===== config.mk =====
export PLATFORM = asap7
export DESIGN_NAME = cond_exec_unit
export DESIGN_NICKNAME = d
export VERILOG_FILES = /design/src/rtl/cond_pkg.sv /design/src/rtl/cond_exec_unit_nzcv_cmp.sv /design/src/rtl/cond_exec_unit.sv
export SDC_FILE = /design/constraint.sdc
export NUM_CORES = 1
export LEC_CHECK = 0
export BUFFER_PORTS_ARGS = -buffer_cell BUFx2_ASAP7_75t_R
export CELL_PAD_IN_SITES_DETAIL_PLACEMENT = 0
export CELL_PAD_IN_SITES_GLOBAL_PLACEMENT = 1
export CORE_MARGIN = 1.5
export CORE_UTILIZATION = 47
export CORNER = TC
export CTS_CLUSTER_DIAMETER = 50
export DETAILED_ROUTE_END_ITERATION = 16
export PLACE_DENSITY = 0.92
export REMOVE_ABC_BUFFERS = 1
export SLEW_MARGIN = 20
export SYNTH_ARGS = -nofsm -noshare
export SYNTH_HDL_FRONTEND = slang
export SYNTH_SLANG_ARGS = --single-unit

===== constraint.sdc =====
# times in ps, capacitances in fF
create_clock -name clk -period 677 [get_ports clk]
set_clock_uncertainty 10 [all_clocks]
set_input_delay 101.55 -clock clk [delete_from_list [all_inputs] [get_ports clk]]
set_output_delay 101.55 -clock clk [all_outputs]
set_load 3 [all_outputs]

===== src/rtl/cond_pkg.sv =====
// Shared definitions for the conditional-execution path: condition codes,
// NZCV bit positions and the condition evaluator.
package cond_pkg;

  typedef enum logic [3:0] {
    COND_AL = 4'd0,
    COND_EQ = 4'd1,
    COND_GT = 4'd2,
    COND_LT = 4'd3,
    COND_GE = 4'd4,
    COND_LE = 4'd5,
    COND_HI = 4'd6,
    COND_LO = 4'd7,
    COND_HS = 4'd8,
    COND_NE = 4'd9,
    COND_LS = 4'd10,
    COND_MI = 4'd11,
    COND_PL = 4'd12,
    COND_VS = 4'd13,
    COND_VC = 4'd14,
    COND_NV = 4'd15
  } cond_e;

  localparam int N_IDX = 3;
  localparam int Z_IDX = 2;
  localparam int C_IDX = 1;
  localparam int V_IDX = 0;

  function automatic logic cond_eval(input cond_e cond, input logic [3:0] nzcv);
    logic n_s;
    logic z_s;
    logic c_s;
    logic v_s;
    logic res_s;
    n_s   = nzcv[N_IDX];
    z_s   = nzcv[Z_IDX];
    c_s   = nzcv[C_IDX];
    v_s   = nzcv[V_IDX];
    res_s = 1'b0;
    case (cond)
      COND_AL: res_s = 1'b1;
      COND_EQ: res_s = z_s;
      COND_GT: res_s = !z_s && (n_s == v_s);
      COND_LT: res_s = (n_s != v_s);
      COND_GE: res_s = (n_s == v_s);
      COND_LE: res_s = z_s || (n_s != v_s);
      COND_HI: res_s = c_s && !z_s;
      COND_LO: res_s = !c_s;
      COND_HS: res_s = c_s;
      COND_NE: res_s = !z_s;
      COND_LS: res_s = !c_s || z_s;
      COND_MI: res_s = n_s;
      COND_PL: res_s = !n_s;
      COND_VS: res_s = v_s;
      COND_VC: res_s = !v_s;
      COND_NV: res_s = 1'b0;
      default: res_s = 1'b0;
    endcase
    return res_s;
  endfunction

endpackage


===== src/rtl/cond_exec_unit_nzcv_cmp.sv =====
// Combinational A-B comparator producing NZCV; shared with the ALU flag path.
module nzcv_cmp
  import cond_pkg::*;
#(
  parameter int DATA_W = 32
) (
  input  logic [DATA_W-1:0] a_i,
  input  logic [DATA_W-1:0] b_i,
  output logic [3:0]        nzcv_o
);

  logic [DATA_W:0] diff_s;

  // Subtract as A + ~B + 1 so the carry out reads directly as "no borrow".
  always_comb begin
    diff_s = {1'b0, a_i} + {1'b0, ~b_i} + {{DATA_W{1'b0}}, 1'b1};
    nzcv_o        = 4'b0000;
    nzcv_o[N_IDX] = diff_s[DATA_W-1];
    nzcv_o[Z_IDX] = (diff_s[DATA_W-1:0] == {DATA_W{1'b0}});
    nzcv_o[C_IDX] = diff_s[DATA_W];
    nzcv_o[V_IDX] = (a_i[DATA_W-1] != b_i[DATA_W-1]) && (diff_s[DATA_W-1] != a_i[DATA_W-1]);
  end

endmodule


===== src/rtl/cond_exec_unit.sv =====
// Pipelined predicate evaluator: NZCV flag register, one-deep output stage with
// valid/ready handshake, and saturating executed/skipped statistics.
module cond_exec_unit
  import cond_pkg::*;
#(
  parameter int         DATA_W   = 32,
  parameter int         CNT_W    = 16,
  parameter logic [3:0] FLAG_RST = 4'b0000
) (
  input  logic              clk,
  input  logic              rst_n,
  input  logic              in_valid,
  output logic              in_ready,
  input  logic [DATA_W-1:0] in_a,
  input  logic [DATA_W-1:0] in_b,
  input  logic              in_cmp,
  input  logic              in_set_flags,
  input  logic [3:0]        in_cond,
  output logic              out_valid,
  input  logic              out_ready,
  output logic              out_execute,
  output logic [3:0]        out_flags,
  input  logic              flag_wr_en,
  input  logic [3:0]        flag_wr_data,
  output logic [3:0]        flags_q,
  output logic [CNT_W-1:0]  exec_cnt,
  output logic [CNT_W-1:0]  skip_cnt,
  input  logic              cnt_clr
);

  localparam logic [CNT_W-1:0] CNT_MAX = {CNT_W{1'b1}};

  logic             out_valid_q, out_valid_d;
  logic             out_execute_q, out_execute_d;
  logic [3:0]       out_flags_q, out_flags_d;
  logic [3:0]       flag_reg_q, flag_reg_d;
  logic [CNT_W-1:0] exec_cnt_q, exec_cnt_d;
  logic [CNT_W-1:0] skip_cnt_q, skip_cnt_d;

  logic       accept_s;
  logic       out_hs_s;
  logic [3:0] cmp_flags_s;
  logic [3:0] eff_flags_s;
  logic [3:0] derived_s;
  logic       cond_pass_s;

  nzcv_cmp #(.DATA_W(DATA_W)) u_cmp (
    .a_i    (in_a),
    .b_i    (in_b),
    .nzcv_o (cmp_flags_s)
  );

  // Handshake and flag selection; a same-cycle ALU write is forwarded.
  always_comb begin
    in_ready    = !out_valid_q || out_ready;
    accept_s    = in_valid && in_ready;
    out_hs_s    = out_valid_q && out_ready;
    eff_flags_s = flag_reg_q;
    if (flag_wr_en) begin
      eff_flags_s = flag_wr_data;
    end else begin
      eff_flags_s = flag_reg_q;
    end
    if (in_cmp) begin
      derived_s = cmp_flags_s;
    end else begin
      derived_s = eff_flags_s;
    end
    cond_pass_s = cond_eval(cond_e'(in_cond), derived_s);
  end

  // Output stage: load on accept, drop valid once consumed, hold while stalled.
  always_comb begin
    out_valid_d   = out_valid_q;
    out_execute_d = out_execute_q;
    out_flags_d   = out_flags_q;
    if (accept_s) begin
      out_valid_d   = 1'b1;
      out_execute_d = cond_pass_s;
      out_flags_d   = derived_s;
    end else if (out_ready) begin
      out_valid_d = 1'b0;
    end else begin
      out_valid_d = out_valid_q;
    end
  end

  // Flag register: a flag-setting accepted op outranks the ALU write port.
  always_comb begin
    flag_reg_d = flag_reg_q;
    if (accept_s && in_set_flags) begin
      flag_reg_d = derived_s;
    end else if (flag_wr_en) begin
      flag_reg_d = flag_wr_data;
    end else begin
      flag_reg_d = flag_reg_q;
    end
  end

  // Statistics count consumed results only and stick at all-ones.
  always_comb begin
    exec_cnt_d = exec_cnt_q;
    skip_cnt_d = skip_cnt_q;
    if (cnt_clr) begin
      exec_cnt_d = {CNT_W{1'b0}};
      skip_cnt_d = {CNT_W{1'b0}};
    end else if (out_hs_s) begin
      if (out_execute_q) begin
        if (exec_cnt_q != CNT_MAX) begin
          exec_cnt_d = exec_cnt_q + CNT_W'(1);
        end else begin
          exec_cnt_d = exec_cnt_q;
        end
      end else begin
        if (skip_cnt_q != CNT_MAX) begin
          skip_cnt_d = skip_cnt_q + CNT_W'(1);
        end else begin
          skip_cnt_d = skip_cnt_q;
        end
      end
    end else begin
      exec_cnt_d = exec_cnt_q;
      skip_cnt_d = skip_cnt_q;
    end
  end

  // State registers.
  always_ff @(posedge clk or negedge rst_n) begin
    if (!rst_n) begin
      out_valid_q   <= 1'b0;
      out_execute_q <= 1'b0;
      out_flags_q   <= 4'b0000;
      flag_reg_q    <= FLAG_RST;
      exec_cnt_q    <= {CNT_W{1'b0}};
      skip_cnt_q    <= {CNT_W{1'b0}};
    end else begin
      out_valid_q   <= out_valid_d;
      out_execute_q <= out_execute_d;
      out_flags_q   <= out_flags_d;
      flag_reg_q    <= flag_reg_d;
      exec_cnt_q    <= exec_cnt_d;
      skip_cnt_q    <= skip_cnt_d;
    end
  end

  assign out_valid   = out_valid_q;
  assign out_execute = out_execute_q;
  assign out_flags   = out_flags_q;
  assign flags_q     = flag_reg_q;
  assign exec_cnt    = exec_cnt_q;
  assign skip_cnt    = skip_cnt_q;

endmodule


==> results.md, run 1 <==
- Post-route DRC violation count: 0
- Compound-cell area share of the yosys netlist: around 22%
- Comb power frac: 54.9%
- DR WL M3: 798 um
- Clk root buf: BUFx4
- Seq/Total Area, Yosys: approximately a fifth
- Main combinational cell family by area after synthesis: simple AND/OR/NAND/NOR gates
- Chip Height: approximately 16 um
- Register area: approximately 16 sq um
- XOR/XNOR Fraction of Synth Area: ~14%
- Pint: 0.140 mW
- Total grt overflow: 0
- DIE WIDTH: 15.6 um
- CP required: about 700 ps
- Synth top area share: a little over a fifth
- Synth Warn #: 1
- Mean Syn Cell Area: between 0.1 and 0.15 sq um
- Switching Power: between 0.08 and 0.09 mW
- Synth area leader: DFFASRHQNx1
- Worst-path maximum fanout: 6
- Via count: a little over 6k
- PD cells: 2550 nW/um^2
- Setup tns final: 0 ps
- Final min period: slightly below 500 ps
- Setup bufs post-CTS: 0
- Max-cap violations: 0
- Multi-input logic area: between 50 and 60 sq um
- Synthesized instance count: ~630
- Crit-path cells: BUFx2 > XNOR2x2 > AND4x1 > OA31x2 > OA31x2 > OA21x2 > NOR2x2 > OA211x2 > AO221x1 > XNOR2x1 > AND5x1 > NOR2x1 > OA211x2 > AOI22x1
- Finished Cell Area: ~89 sq um
- First-pass GRT wire length: between 2000 and 3000 um
- Predominant post-synthesis flop cell: DFFASRHQNx1
- CTS buffer count: 5
- Sw Share: approximately two fifths
- Worst-margin pin slew: 193 ps
- Top cells by count, synth: 89 x INVx1, 74 x AND2x2, 53 x AND3x1
- Initial cell density of the core: ~48%
- Largest net degree at the start of global routing: 43
- Area of the core: about 160 sq um
- Final setup margin: 184 ps
- Min-delay worst type: input port to flip-flop
- Endpoints failing setup: 0
- DP Area: 87.7 sq um
- Path type of the worst setup path: input port to flip-flop
- Post-DR vias/cell: 6.94
- Number of distinct library cells after synthesis: 44
- CTS tree: done
- Antenna Cells: 0
- Status: complete, no violations
- Fillers: between 800 and 900
- Most frequent cell after synthesis: INVx1
- Layout cell share with drive strength beyond 1: 45.9%
- CTS Hold Bufs: 0
- Endpoints failing hold: 0
- Total power: around 0.23 mW
- Largest cells by area after synthesis: DFFASRHQNx1 21%, XNOR2x2 10%, AND2x2 8.6%, AND3x1 6.2%, AO21x1 6.0%
- Rel. slew slack: 39.8%
- CTS clk-pin slew, worst paths: 24 ps
- Area grow syn2layout: 18.3%
- Simple-gate area share of the yosys netlist: a little under a third
- Post-cts sizing count: 0
- Max-slew violations: 0
- Setup crit end kind: flip-flop
- Dpl cells: approximately 870
- Synth Register Bits: between 40 and 50
- Post-synthesis adder-cell area fraction: approximately 4.7%
- # rows: 46
- RSZ-0062 raised after global routing: no
- CP peak stage delay: between 40 and 50 ps
- CP Buf/Inv Count: 1
- CTS Sinks: between 40 and 50
- Seq pwr share: about 23%
- First DRT Iteration DRCs: 194
- Placer Congestion: 0.578
- Final HPWL DP: 1410 um
- M4 WL post-DR: approximately 150 um
- Fmax: ~2 GHz
- Clock Power Share: between 20% and 30%
- Layout Cells excl Fill: roughly 900
- Nets: 868
- Pre-CTS WS: roughly 120 ps
- WL final: roughly 1600 um
- Mapped Area: 75.0 sq um
- Num ports: 123
- Worst-Skew Late Latency: about 56 ps
- Port Buffers: 122
- H-tree level count: 2
- Gr usage total: under 10%
- Detailed Routing Iterations Pass 1: 4
- DR WL/cell: between 1.5 and 2 um
- Crit-path slowest cell: AO221x1
- Post-synth ARST share: 100%
- Max Root-Sink Buffers: 2
- Crit path DAT: roughly 520 ps
- Wl on M2: roughly 600 um
- Crit share post-route: 72.9%
- Die ar.: roughly 240 sq um
- Peak supply drop: 0.00102 V
- Via count of the first global-routing pass: 5,747
- Crit path max-delay family: compound AO/OA/AOI/OAI gates
- Startpoint types: input port
- Detail Route Antenna Nets: 0
- Static Leak: 66.8 nW
power groups by stage:
stage	logic [mW]	clock network (mW)	registers, mW
4_1_cts	0.124	0.0517	0.0511
3_5_place_dp	0.124	0	0.0525
2_1_floorplan	0.0966	0	0.0520
6_report	0.124	0.0509	0.0510
5_1_grt	0.130	0.0541	0.0512
3_3_place_gp	0.123	0	0.0524
through the flow:
step           util [%]  hold WS, ps
4_1_cts            56.8         51.9
6_report           56.8         54.0
2_1_floorplan         -         50.4
3_3_place_gp       56.1         56.2
3_5_place_dp       56.1         57.5
5_1_grt            56.8         51.7
path summary, 6_finish.rpt:
path / slack [ps] / endpoint / startpoint / cells after the start
max: 184 / out_execute$_DFFE_PN0P_ / in_a[6] / 14
min: 54 / skip_cnt[14]$_DFFE_PN0P_ / cnt_clr / 2
max reg2reg: 194 / skip_cnt[13]$_DFFE_PN0P_ / skip_cnt[7]$_DFFE_PN0P_ / 13
min reg2reg: 57 / out_execute$_DFFE_PN0P_ / out_execute$_DFFE_PN0P_ / 1
max in group asynchronous: 554 / flags_q[1]$_DFF_PN0_ / rst_n / 1
min in group asynchronous: 67 / exec_cnt[4]$_DFFE_PN0P_ / rst_n / 1
routing by layer:
layer  GRT usage (%)  vias up  share of wire, %
M7                 0        -                 0
M6                 0        0                 0
M5              2.74        0               4.8
M4              1.99       71               9.0
M3              16.2      313                49
M2              16.8     3284                37
M1                 -     2442                 -
cell usage in the layout, fill, tap and decap left out, drive strengths merged, types with 22 or more instances in the layout:
master,instances
INV,89
XNOR2,57
AO21,52
AND3,54
MAJ,27
OR2,27
NAND2,25
BUF,130
DFFASRHQN,42
TIEHI,42
OR3,22
AND2,74
final cells by class:
type | instances | area share [%]
clock buffer | 8 | 1.17
inverter | 89 | 4.39
multi-input combinational | 486 | 61.4
sequential | 42 | 17.9
tap | 92 | 3.02
tie | 42 | 2.07
timing repair buffer | 122 | 10.0
cells by family (layout without fill, tap and decap cells):
family,Yosys count,count (layout)
adders and majority gates,27,27
AOI/OAI and AO/OA,140,140
buffers and inverters,97,219
DFF,42,42
xor gates and xnor gates,63,63
other,1,42
and+or+nand+nor,256,256
flip-flops by register name, indices dropped and copies added, names as in the netlist:
signal,cells
out_execute,1
out_flags,4
out_valid,1
exec_cnt,16
flags_q,4
skip_cnt,16
Note: power is estimated with default switching activity, not from simulation.
==> run 2: changes to the inputs <==
- CORE_UTILIZATION: 47 -> 40
- PLACE_DENSITY: 0.92 -> 0.84
- clock period: 677 -> 434 ps (I/O delays scaled with it)
==> run 2 against run 1 <==
  * Power increased by 75%
  * Final cell count is 17% higher
  * Combinational power up 93%
  * First-iteration DRC count decreased by 49%
  * Final area up 16%
  * Non-clock buffer count is 145 higher
  * Die area grew 14%
  * Count of clock-buffer cells in the layout fell by 1
  * Worst setup slack worse by 180 ps
  * Register-to-register slack lost 180 ps
  * Routed wire length up 4.5%
  * Critical path type unchanged
  * Largest power group unchanged
==> results.md, run 2 (synthesis results as in run 1) <==
- CP required: 461 ps
- Antenna Cells: 0
- Detailed Routing Iterations Pass 1: 4
- CP peak stage delay: between 40 and 50 ps
- Min-delay worst type: input port to flip-flop
- Startpoint types: input port
- Final min period: between 400 and 500 ps
- Path type of the worst setup path: input port to flip-flop
- Num ports: between 100 and 150
- CTS buffer count: 5
- Status: complete, no violations
- RSZ-0062 raised after global routing: yes
- Peak supply drop: 0.00149 V
- Port Buffers: roughly 120
- Rel. slew slack: between 40% and 50%
- CTS Hold Bufs: 0
- Total grt overflow: 0
- Setup crit end kind: flip-flop
- Hold WS: 16.0 ps
- DP Area: around 100 sq um
- Endpoints failing setup: 0
- CP startpoint: in_a[3]
- Final HPWL DP: approximately 1500 um
- Detail Route Antenna Nets: 0
- Area of the core: between 150 and 200 sq um
- Worst r2r dst: skip_cnt[9]$_DFFE_PN0P_
- Final setup margin: roughly 1.2 ps
- Area grow syn2layout: 37.2%
- Worst reg2reg path depth: 13
- Initial cell density of the core: roughly two fifths
- Hold wc startpoint: cnt_clr
- DIE WIDTH: around 17 um
- Layout cell share with drive strength beyond 1: between 50% and 60%
- H-tree level count: 2
- Via count of the first global-routing pass: around 6.2k
- Placer Congestion: approximately 0.57
- First-pass GRT wire length: roughly 2800 um
- Dpl cells: 1,022
- R2r setup slk: 14 ps
- Layout Cells excl Fill: about 1.0k
- Post-DR vias/cell: between 6 and 7
- Crit share post-route: between 90% and 100%
- Post-route DRC violation count: 0
- Nets: just over 1k
- Worst setup path end: out_execute$_DFFE_PN0P_
- Crit-path cells: BUFx4f > XNOR2x1 > OA21x2 > AND3x1 > OA21x2 > AO221x2 > AO221x2 > AO21x1 > XNOR2x2 > AND5x1 > AND4x1 > OR2x2 > AOI221x1 > AOI22x1
- Static Leak: about 87 nW
- Worst-margin pin slew: roughly 190 ps
- PD cells: roughly 3800 nW/um^2
- Gr usage total: approximately 7.2%
- Endpoints failing hold: 0
- Fmax: between 2 and 2.5 GHz
- DR WL/cell: between 1.5 and 2 um
- Crit-path slowest cell: AO221x2
- WL final: around 1700 um
- Chip Height: ~17 um
- Commonest non-fill, non-tap cell in the layout: BUFx3
- Most frequent cells in the layout: 141 x BUFx3, 112 x BUFx2, 85 x INVx1
- CTS clk-pin slew, worst paths: around 23 ps
- CTS tree: done
- Max-cap violations: 0
- # rows: 50
- Worst-Skew Late Latency: 57 ps
- CTS Sinks: 42
- Pre-CTS WS: -76.2 ps
- Max-slew violations: 0
- Max Root-Sink Buffers: 2
- Via count: 6,526
- Die ar.: between 200 and 300 sq um
- Clk root buf: BUFx4
- Worst-path maximum fanout: 4
- Worst r2r src: skip_cnt[10]$_DFFE_PN0P_
- First DRT Iteration DRCs: 98
- Largest net degree at the start of global routing: 43
- Finished Cell Area: roughly 100 sq um
- Crit path DAT: between 400 and 500 ps
[run 2: cell count changes in the layout (fill, tap and decap cells not counted), sizes merged]
cell	delta
INV	+1
BUF	+144
[run 2: what timing repair did]
action / 4_1_cts / 5_1_grt
setup buffers: 3 / 2
resized for setup: 17 / 17
pin swaps: 27 / 35
endpoints found under the setup margin: 1 / 1
[run 2: report_power, final]
group	leakage, nW	internal, mW	total [mW]	switching (mW)
Combinational	79.6	0.134	0.239	0.105
Sequential	6.27	0.0759	0.0787	0.00280
Clock	1.29	0.0410	0.0779	0.0368
Total	87.1	0.251	0.395	0.144
[run 2: how the worst min path moves through the flow]
stage	cells past startpoint	end	slack (ps)
final	2	skip_cnt[14]$_DFFE_PN0P_	16
after global routing	2	skip_cnt[5]$_DFFE_PN0P_	14
after CTS	2	skip_cnt[14]$_DFFE_PN0P_	16
after detailed placement	1	skip_cnt[14]$_DFFE_PN0P_	59
after global placement	1	skip_cnt[14]$_DFFE_PN0P_	59
after floorplan	0	exec_cnt[0]$_DFFE_PN0P_	34
[run 2: cell type report]
cell class	count	area, sq um
multi-input cells	486	54.7
clock inverters	1	0.0729
well taps	100	2.92
repair buffers	267	22.6
fillers	1062	81.6
clock buffers	7	0.919
inverters	89	3.95
flip-flops and latches	42	15.9
tie cells	42	1.84
[run 2: routing by layer]
metal / wire length (um) / share of wire [%] / GRT usage (%)
M2: 640 / 38 / 15.8
M3: 820 / 49 / 15.0
M4: 142 / 8.4 / 1.86
M5: 85 / 5.0 / 2.36
M6: 0 / 0 / 0
M7: 0 / 0 / 0
[run 2: worst max-delay path: cells and delay by family]
kind	cells	cell delay, ps
XOR/XNOR	2	56
buffers and inverters	1	16
AND/OR/NAND/NOR	4	120
AO/OA/AOI/OAI	7	200
[run 2: per-stage QoR]
stage | TNS [ps] | util (%) | total power [mW]
after global placement | -164 | 54.4 | 0.314
final | 0 | 55.8 | 0.395
after detailed placement | -175 | 54.4 | 0.315
after CTS | 0 | 55.3 | 0.395
after global routing | -8.29 | 55.8 | 0.412
after floorplan | -108 | - | 0.232
==> run 3: changes to the inputs <==
- ABC_AREA: unset -> 1
- PLACE_DENSITY: 0.84 -> 0.85
==> run 3 against run 2 <==
  * Sequential power rose by 2%
  * First-iteration DRC count fell by 55%
  * Combinational power rose by 5%
  * Power is 1.0% higher
  * Critical endpoint is now skip_cnt[14]$_DFFE_PN0P_
==> results.md, run 3 <==
- Peak supply drop: around 0.0015 V
- Chip Height: 17.8 um
- CTS buffer count: 5
- Synth top area share: roughly 18%
- Max-slew violations: 0
- Min-delay worst type: input port to flip-flop
- WL final: between 1500 and 2000 um
- Placer Congestion: between 0.5 and 0.6
- Synth area leader: DFFASRHQNx1
- Gr usage total: approximately 7.0%
- Pre-CTS WS: -7.63 ps
- Largest net degree at the start of global routing: 43
- Mean Syn Cell Area: ~0.11 sq um
- Detail Route Antenna Nets: 0
- Final min period: around 380 ps
- Setup tns final: 0 ps
- Port Buffers: 122
- RSZ-0062 raised after global routing: no
- Hold WS: ~15 ps
- Crit path DAT: about 430 ps
- Fillers: 1,325
- Total power: ~0.40 mW
- Synth Register Bits: 42
- Final setup margin: 51.2 ps
- Most frequent cell after synthesis: INVx1
- Mapped Area: 87.3 sq um
- Nets: approximately 1.1k
- Worst-Skew Late Latency: 59 ps
- Largest cells by area after synthesis: DFFASRHQNx1 18%, NAND2x1 13%, NOR2x1 13%, AOI21x1 10%, INVx1 8.5%
- Post-route DRC violation count: 0
- Antenna Cells: 0
- Post-synth ARST share: 100%
- Worst-margin pin slew: roughly 190 ps
- Most frequent cells in the layout: 170 x INVx1, 130 x NAND2x1, 125 x NOR2x1
- Multi-input logic area: between 60 and 70 sq um
- Endpoints failing setup: 0
- Synth Warn #: 1
- Detailed Routing Iterations Pass 1: 3
- Worst-path maximum fanout: 6
- Area of the core: around 210 sq um
- Post-DR vias/cell: roughly 6
- Layout cell share with drive strength beyond 1: a little under a third
- Setup crit end kind: flip-flop
- Status: complete, no violations
- Num ports: 123
- CTS tree: done
- First-pass GRT wire length: between 3000 and 4000 um
- Final HPWL DP: roughly 1700 um
- CTS clk-pin slew, worst paths: ~26 ps
- Final core area utilization: 50.0%
- Max Root-Sink Buffers: 2
- # rows: 54
- DR WL/cell: ~1.5 um
- CTS Hold Bufs: 0
- Crit share post-route: approximately nine tenths
- Initial cell density of the core: 40.6%
- CTS Sinks: 42
- Static Leak: 79.0 nW
- Area grow syn2layout: 23.2%
- Synthesized instance count: 827
- Die ar.: about 320 sq um
- Clk root buf: BUFx4
- Post-cts sizing count: 0
- H-tree level count: 2
- Max-cap violations: 0
- Startpoint types: flip-flop
- Seq/Total Area, Yosys: a little under a fifth
- Commonest non-fill, non-tap cell in the layout: INVx1
- Via count: 6,899
- First DRT Iteration DRCs: 44
- CP required: between 400 and 500 ps
- DIE WIDTH: ~18 um
- Predominant post-synthesis flop cell: DFFASRHQNx1
- Setup bufs post-CTS: 0
- Register area: ~16 sq um
- Top cells by count, synth: 170 x INVx1, 130 x NAND2x1, 125 x NOR2x1
- PD cells: about 3700 nW/um^2
- Rel. slew slack: 42.1%
- Total grt overflow: 0
- Path type of the worst setup path: flip-flop to flip-flop
- Fmax: 2.61 GHz
- Via count of the first global-routing pass: just under 7k
- Number of distinct library cells after synthesis: 28
- Endpoints failing hold: 0
[run 3: cell count changes in the layout (fill, tap and decap cells not counted), moves of 22 or more]
cell     delta
AND2x2     -34
NOR2x1    +110
BUFx3      -74
NAND2x1   +106
OAI21x1    +39
AOI21x1    +71
AND3x1     -26
OR2x2      -22
AO21x1     -25
XNOR2x2    -26
XOR2x2     +25
INVx1      +85
MAJx2      -27
[run 3: cell type report]
class	instances	share of cell area, %
sequential	42	14.8
tap	108	2.93
inverter	173	7.08
timing repair buffer	190	13.9
clock inverter	3	0.285
clock buffer	5	0.475
multi-input combinational	605	58.9
tie	42	1.71
[run 3: path summary, 6_finish.rpt]
check / from / end / slack (ps) / cells past startpoint
max: skip_cnt[7]$_DFFE_PN0P_ / skip_cnt[14]$_DFFE_PN0P_ / 51 / 12
min: in_valid / out_valid$_DFFE_PN0P_ / 15 / 2
max reg2reg: skip_cnt[7]$_DFFE_PN0P_ / skip_cnt[14]$_DFFE_PN0P_ / 51 / 12
min reg2reg: out_flags[2]$_DFFE_PN0P_ / out_flags[2]$_DFFE_PN0P_ / 51 / 1
max in group asynchronous: rst_n / flags_q[1]$_DFF_PN0_ / 348 / 1
min in group asynchronous: rst_n / skip_cnt[9]$_DFFE_PN0P_ / 25 / 1
[run 3: cell families after synthesis]
logic type	Yosys count	synth area share, %
DFF	42	18.2
AOI/OAI and AO/OA	180	23.4
and+or+nand+nor	370	39.0
other	1	0.0501
xor gates and xnor gates	55	10.1
buffers and inverters	179	9.22
[run 3: metal layers]
layer / part of all wire, % / wire [um] / track usage (%)
M7: 0 / 0 / 0
M6: 0 / 0 / 0
M5: 4.2 / 75 / 2.00
M2: 39 / 692 / 15.3
M4: 6.8 / 121 / 1.44
M3: 50 / 894 / 14.9
[run 3: critical path: stages, from the launching register on]
cell and delay (ps):
DFFASRHQNx1 58, INVx1 23, AND4x1 40, AND5x1 43, NAND2x1 15, OAI21x1 24
NOR2x1 31, AND2x2 31, NAND2x1 19, NOR2x1 19, NAND2x1 19, NAND2x1 10
OA211x2 35
[run 3: report_power, final]
part	switching (mW)	internal [mW]
Sequential	0.00409	0.0758
Clock	0.0426	0.0252
Combinational	0.143	0.108
[run 3: metrics by stage]
step	std cells	instance area, sq um
after global placement	1160	107
final	1168	108
after global routing	1168	108
after floorplan	862	88.6
after detailed placement	1160	107
after CTS	1168	108
